## config.mk

```make
export PLATFORM = asap7
export DESIGN_NAME = pipe_adder
export DESIGN_NICKNAME = d
export VERILOG_FILES = /design/src/rtl/pipe_adder.sv
export SDC_FILE = /design/constraint.sdc
export NUM_CORES = 1
export LEC_CHECK = 0
export ABC_CLOCK_PERIOD_IN_PS = 361
export BUFFER_PORTS_ARGS = -buffer_cell BUFx4_ASAP7_75t_R
export CORE_MARGIN = 1
export CORE_UTILIZATION = 55
export CORNER = BC
export DETAILED_ROUTE_END_ITERATION = 7
export GPL_ROUTABILITY_DRIVEN = 0
export PLACE_DENSITY = 0.77
export SLEW_MARGIN = 25
export SYNTH_ARGS = -nofsm -noshare
export SYNTH_HDL_FRONTEND = slang
export SYNTH_SLANG_ARGS = --single-unit
```

## constraint.sdc

```tcl
# times in ps, capacitances in fF
create_clock -name clk -period 361 [get_ports clk]
set_input_delay 72.2 -clock clk [delete_from_list [all_inputs] [get_ports clk]]
set_output_delay 72.2 -clock clk [all_outputs]
set_load 0.5 [all_outputs]
```

## src/rtl/pipe_adder.sv

```systemverilog
// pipe_adder: pipelined WIDTH-bit adder with carry-in, split into STAGES
// registered carry-chain segments of CHUNK = WIDTH/STAGES bits each.
// Sits on a valid/ready stream; a single global stall freezes all stages.
//
// Optional feature macro: PIPE_ADDER_OVF_EN adds the registered signed
// overflow output ovf.
//
// Ports:
//   clk        clock, rising edge
//   rst        asynchronous active-high reset
//   in_valid   operand beat valid
//   in_ready   block accepts a beat this cycle (combinational)
//   a, b       WIDTH-bit operands
//   cin        carry-in to bit 0
//   out_valid  result beat valid (registered)
//   out_ready  consumer accepts the result this cycle
//   sum        a + b + cin modulo 2^WIDTH (registered)
//   cout       carry out of bit WIDTH-1 (registered)
//   ovf        signed overflow (registered, PIPE_ADDER_OVF_EN only)
module pipe_adder #(
    parameter int unsigned WIDTH  = 16,
    parameter int unsigned STAGES = 4
) (
    input  logic             clk,
    input  logic             rst,
    input  logic             in_valid,
    output logic             in_ready,
    input  logic [WIDTH-1:0] a,
    input  logic [WIDTH-1:0] b,
    input  logic             cin,
    output logic             out_valid,
    input  logic             out_ready,
    output logic [WIDTH-1:0] sum,
    output logic             cout
`ifdef PIPE_ADDER_OVF_EN
    ,
    output logic             ovf
`endif
);

    localparam int unsigned STAGES_SAFE = (STAGES < 1) ? 1 : STAGES;
    localparam int unsigned CHUNK       = WIDTH / STAGES_SAFE;

    // Reject configurations that cannot be split into equal chunks.
    if ((STAGES < 1) || ((WIDTH % STAGES_SAFE) != 0)) begin : g_param_check
        $error("pipe_adder: WIDTH must be a nonzero multiple of STAGES");
    end

    // Global stall: every stage advances together or holds together.
    logic adv;
    assign in_ready = !out_valid || out_ready;
    assign adv      = in_ready;

    for (genvar k = 0; k < STAGES; k++) begin : g_stage
        // REM: operand bits still unresolved on entry; DONE: sum bits resolved on exit.
        localparam int unsigned REM  = WIDTH - k * CHUNK;
        localparam int unsigned DONE = (k + 1) * CHUNK;

        logic [REM-1:0]  a_in;
        logic [REM-1:0]  b_in;
        logic            c_in;
        logic            vld_d;
        logic [DONE-1:0] sum_d;
        logic [CHUNK:0]  add;

        logic            vld_q;
        logic            c_q;
        logic [DONE-1:0] sum_q;

        // Stage inputs: ports for the first stage, previous stage registers otherwise.
        if (k == 0) begin : g_src
            assign a_in  = a;
            assign b_in  = b;
            assign c_in  = cin;
            assign vld_d = in_valid;
            assign sum_d = add[CHUNK-1:0];
        end else begin : g_src
            assign a_in  = g_stage[k-1].g_fwd.a_q;
            assign b_in  = g_stage[k-1].g_fwd.b_q;
            assign c_in  = g_stage[k-1].c_q;
            assign vld_d = g_stage[k-1].vld_q;
            assign sum_d = {add[CHUNK-1:0], g_stage[k-1].sum_q};
        end

        // Lowest unresolved chunk plus incoming carry.
        assign add = {1'b0, a_in[CHUNK-1:0]} + {1'b0, b_in[CHUNK-1:0]}
                   + (CHUNK+1)'(c_in);

        // Valid, carry and resolved sum bits for this stage.
        always_ff @(posedge clk or posedge rst) begin
            if (rst) begin
                vld_q <= 1'b0;
                c_q   <= 1'b0;
                sum_q <= '0;
            end else if (adv) begin
                vld_q <= vld_d;
                c_q   <= add[CHUNK];
                sum_q <= sum_d;
            end
        end

        // Upper operand bits still to be added by later stages.
        if (k < STAGES - 1) begin : g_fwd
            logic [REM-CHUNK-1:0] a_q;
            logic [REM-CHUNK-1:0] b_q;

            always_ff @(posedge clk or posedge rst) begin
                if (rst) begin
                    a_q <= '0;
                    b_q <= '0;
                end else if (adv) begin
                    a_q <= a_in[REM-1:CHUNK];
                    b_q <= b_in[REM-1:CHUNK];
                end
            end
        end

`ifdef PIPE_ADDER_OVF_EN
        // Last stage sees the operand sign bits and the final sum sign bit.
        if (k == STAGES - 1) begin : g_ovf
            logic ovf_q;

            always_ff @(posedge clk or posedge rst) begin
                if (rst) begin
                    ovf_q <= 1'b0;
                end else if (adv) begin
                    ovf_q <= (a_in[REM-1] == b_in[REM-1])
                          && (add[CHUNK-1] != a_in[REM-1]);
                end
            end
        end
`endif
    end

    assign out_valid = g_stage[STAGES-1].vld_q;
    assign sum       = g_stage[STAGES-1].sum_q;
    assign cout      = g_stage[STAGES-1].c_q;
`ifdef PIPE_ADDER_OVF_EN
    assign ovf       = g_stage[STAGES-1].g_ovf.ovf_q;
`endif

endmodule

```

==> tab_implementation.tex <==
\begin{tabular}{lr}
\hline
Metric & Value \\
\hline
\multicolumn{2}{l}{\textbf{Setup path}} \\
Worst-path fanout max & 42 \\
Type of destination of the critical path & primary output \\
Cells traversed along the worst timing path & NOR2x2, INVx3, BUFx4 \\
Category of the most critical setup path & flop to primary output \\
CP Data Required Time & 289 ps \\
Data arrival time of the worst path & around 190 ps \\
Crit path launch type & flop \\
Crit-path slowest cell & DFFASRHQNx1\_ASAP7\_75t\_R \\
Worst stage delay on the critical path & slightly above 50 ps \\
\multicolumn{2}{l}{\textbf{Detailed routing}} \\
Final routed wire length divided by cell count & $\sim$1.5 µm \\
Initial DRT Pass Iterations & 2 \\
Detailed-route wire length & just over 900 µm \\
DRC violations left & 0 \\
Via density & between 5 and 6 \\
DRT antenna net count & 0 \\
Routed length on M2 & 362 µm \\
M4 Routed Length & $\sim$75 µm \\
Routed wire length on M3 & approximately 450 µm \\
Routed via count & $\sim$3700 \\
DRC marker count from the first detailed-route iteration & between 100 and 150 \\
\multicolumn{2}{l}{\textbf{Floorplan}} \\
Floorplan row count & 39 \\
I/O Pins & 56 \\
Die outline width & $\sim$13 µm \\
Die area & 165 µm² \\
Chip Height & 12.9 µm \\
Initial standard-cell utilization of the core & 0.571 \\
CORE AREA & approximately 110 µm² \\
\multicolumn{2}{l}{\textbf{Run status}} \\
Status & finished clean \\
\multicolumn{2}{l}{\textbf{Timing}} \\
Final Cycle Share & 0.738 \\
Total negative slack & 0 ps \\
\# setup viols final & 0 \\
Min Tclk post-route & $\sim$270 ps \\
Worst slew margin & 0.511 \\
Actual transition at the worst max-transition pin & approximately 160 ps \\
Hold Violations, Final & 0 \\
Unrepaired setup endpoints after global routing & no \\
Upper clock frequency limit & 3750 MHz \\
Worst clock skew & $\sim$3.2 ps \\
Final max-slew violation count & 0 \\
\multicolumn{2}{l}{\textbf{Synthesis}} \\
Avg Synthesized Cell Area & between 0.15 and 0.2 µm² \\
Area share of the leading cell type in the synthesized netlist & 0.561 \\
Largest area contributor in the netlist & DFFASRHQNx1\_ASAP7\_75t\_R \\
Cell area after synthesis & 64.9 µm² \\
Synth Flop Type & DFFASRHQNx1\_ASAP7\_75t\_R \\
Area contributors post-synth & DFFASRHQNx1\_ASAP7\_75t\_R (56\%), AOI21x1\_ASAP7\_75t\_R (6.3\%), AND2x2\_ASAP7\_75t\_R (5.1\%) \\
Warnings, synthesis & 1 \\
Portion of the post-synthesis area used by sequential elements & 0.561 \\
Gate Count Post-Synth & 392 \\
\#FFs+latches synth & 96 \\
Ys async rst share & 1.00 \\
Number of distinct standard cells referenced by the synthesized netlist & 25 \\
\multicolumn{2}{l}{\textbf{Clock tree}} \\
Cell at the root of the clock tree & BUFx4\_ASAP7\_75t\_R \\
Clk buf depth & 2 \\
Resize count post-CTS & 0 \\
CTS clk-pin slew, worst paths & 20 ps \\
H-tree Lvls & 3 \\
Clock insertion delay at the later pin of the skew report & 48 ps \\
Cts bufs inserted & 9 \\
Hold buffer count at CTS & 0 \\
Number of sinks driven by the clock tree & 96 \\
CTS tree & built \\
Post-CTS Setup Repair Bufs & 0 \\
\multicolumn{2}{l}{\textbf{Min path}} \\
Min-delay worst type & flop to flop \\
\multicolumn{2}{l}{\textbf{Place}} \\
Count of buffers inserted at the top-level ports & 55 \\
Hpwl dp & around 660 µm \\
\multicolumn{2}{l}{\textbf{Global routing}} \\
Via count of the first global-routing pass & about 3600 \\
Aggregate global-route resource usage & 0.0732 \\
Congestion Overflow GR & 0 \\
Wire length of the first global-routing pass & $\sim$1600 µm \\
Maximum number of pins on one net before global-route repair & 70 \\
\multicolumn{2}{l}{\textbf{Run}} \\
Maximum Capacitance Violations & 0 \\
\multicolumn{2}{l}{\textbf{Final layout}} \\
Area growth from synthesis to final layout & 19.3\% \\
Proportion of layout cells with a drive suffix above 1 & 0.331 \\
Sequential cell area & $\sim$36 µm² \\
Nets & about 580 \\
Filler cells & around 610 \\
Total area of multi-input combinational cells & $\sim$25 µm² \\
Diode count & 0 \\
\multicolumn{2}{l}{\textbf{Power}} \\
Overall power after layout & between 1.5 and 2 mW \\
Leakage power figure & $\sim$37 nW \\
Peak ir drop on the vdd network & 10.4 mV \\
PD cells & $\sim$23000 nW/µm² \\
\hline
\end{tabular}
-- logic make-up after synthesis --
kind of cell | count (synthesis) | synth area share
compound gates | 99 | 0.158
xor+xnor | 15 | 0.0371
fa+ha+maj | 22 | 0.0534
buf+inv | 59 | 0.0537
flops | 96 | 0.561
other cells | 1 | 0.000674
simple gates | 100 | 0.137
-- cell type report --
class | count | share of cell area
Clock buffer | 14 | 0.0205
Timing Repair Buffer | 60 | 0.0804
Tie cell | 96 | 0.0542
Inverter | 39 | 0.0226
Sequential cell | 96 | 0.470
Tap cell | 78 | 0.0294
Multi-Input combinational cell | 236 | 0.323
-- sequential cells by signal (all words and copies together) (netlist names) --
name / count
g_stage.g_fwd.a_q: 24
g_stage.g_fwd.b_q: 24
g_stage.sum_q: 24
sum: 16
g_stage.c_q: 3
g_stage.vld_q: 3
cout: 1
out_valid: 1
-- metal layers --
metal / share of wire / vias to the layer above / global-route usage
M1: - / 1417 / -
M2: 0.39 / 2072 / 0.175
M3: 0.49 / 175 / 0.138
M4: 0.081 / 38 / 0.0203
M5: 0.038 / 0 / 0.0309
M6: 0 / 0 / 0
M7: 0 / - / 0
-- placed cells by master (no fill, tap or decap), types with 2 or more instances in the layout --
cell type,instances
DFFASRHQNx1_ASAP7_75t_R,96
TIEHIx1_ASAP7_75t_R,96
BUFx4_ASAP7_75t_R,64
AND2x2_ASAP7_75t_R,38
INVx1_ASAP7_75t_R,37
AOI21x1_ASAP7_75t_R,35
NAND2x1_ASAP7_75t_R,32
OA21x2_ASAP7_75t_R,32
AO21x1_ASAP7_75t_R,29
NOR2x1_ASAP7_75t_R,25
MAJx2_ASAP7_75t_R,14
XNOR2x2_ASAP7_75t_R,10
FAx1_ASAP7_75t_R,8
XOR2x2_ASAP7_75t_R,5
BUFx8_ASAP7_75t_R,3
BUFx6f_ASAP7_75t_R,3
OA211x2_ASAP7_75t_R,2
BUFx2_ASAP7_75t_R,2
BUFx3_ASAP7_75t_R,2
-- synth_stat cells (5+ instances only) --
master / number
OA21x2_ASAP7_75t_R: 32
NAND2x1_ASAP7_75t_R: 32
XOR2x2_ASAP7_75t_R: 5
AO21x1_ASAP7_75t_R: 29
XNOR2x2_ASAP7_75t_R: 10
AOI21x1_ASAP7_75t_R: 35
BUFx2_ASAP7_75t_R: 11
MAJx2_ASAP7_75t_R: 14
INVx1_ASAP7_75t_R: 38
BUFx3_ASAP7_75t_R: 5
DFFASRHQNx1_ASAP7_75t_R: 96
FAx1_ASAP7_75t_R: 8
NOR2x1_ASAP7_75t_R: 25
AND2x2_ASAP7_75t_R: 38
-- report_power, final --
group	switching, mW	leakage [nW]	total, mW	internal [mW]
clock network	0.119	1.23	0.223	0.104
logic	0.335	24.1	0.784	0.449
registers	0.127	11.5	0.777	0.650
-- path summary, 6_finish.rpt --
kind                                     startpoint                 endpoint  slack (ps)  cells past startpoint
worst min register to register  g_stage[1].sum_q[1]      g_stage[2].sum_q[1]          36                      1
min in group asynchronous                       rst                   sum[5]          44                      2
worst min-delay path            g_stage[1].sum_q[1]      g_stage[2].sum_q[1]          36                      1
worst max register to register            out_valid  g_stage[2].g_fwd.a_q[0]         146                      5
max in group asynchronous                       rst  g_stage[2].g_fwd.a_q[0]         212                      3
worst max-delay path                      out_valid                 in_ready          94                      3
-- through the flow --
step,hold WS (ps),cell area [µm²],instances,util,setup WS (ps)
2_1_floorplan,35.6,69.1,487,-,113
3_3_place_gp,36.2,75.8,605,0.667,114
3_5_place_dp,37.6,75.8,605,0.667,113
4_1_cts,36.9,77.4,619,0.681,97.0
5_1_grt,37.0,77.4,619,0.681,87.7
6_report,36.4,77.4,619,0.681,94.5
-- worst max-delay path: cells and delay by family, from the launching register on --
kind	cells	cell delay [ps]
and+or+nand+nor	1	14
buffers and inverters	2	74
DFF	1	51
No activity file was read; power rests on OpenSTA's default activity.
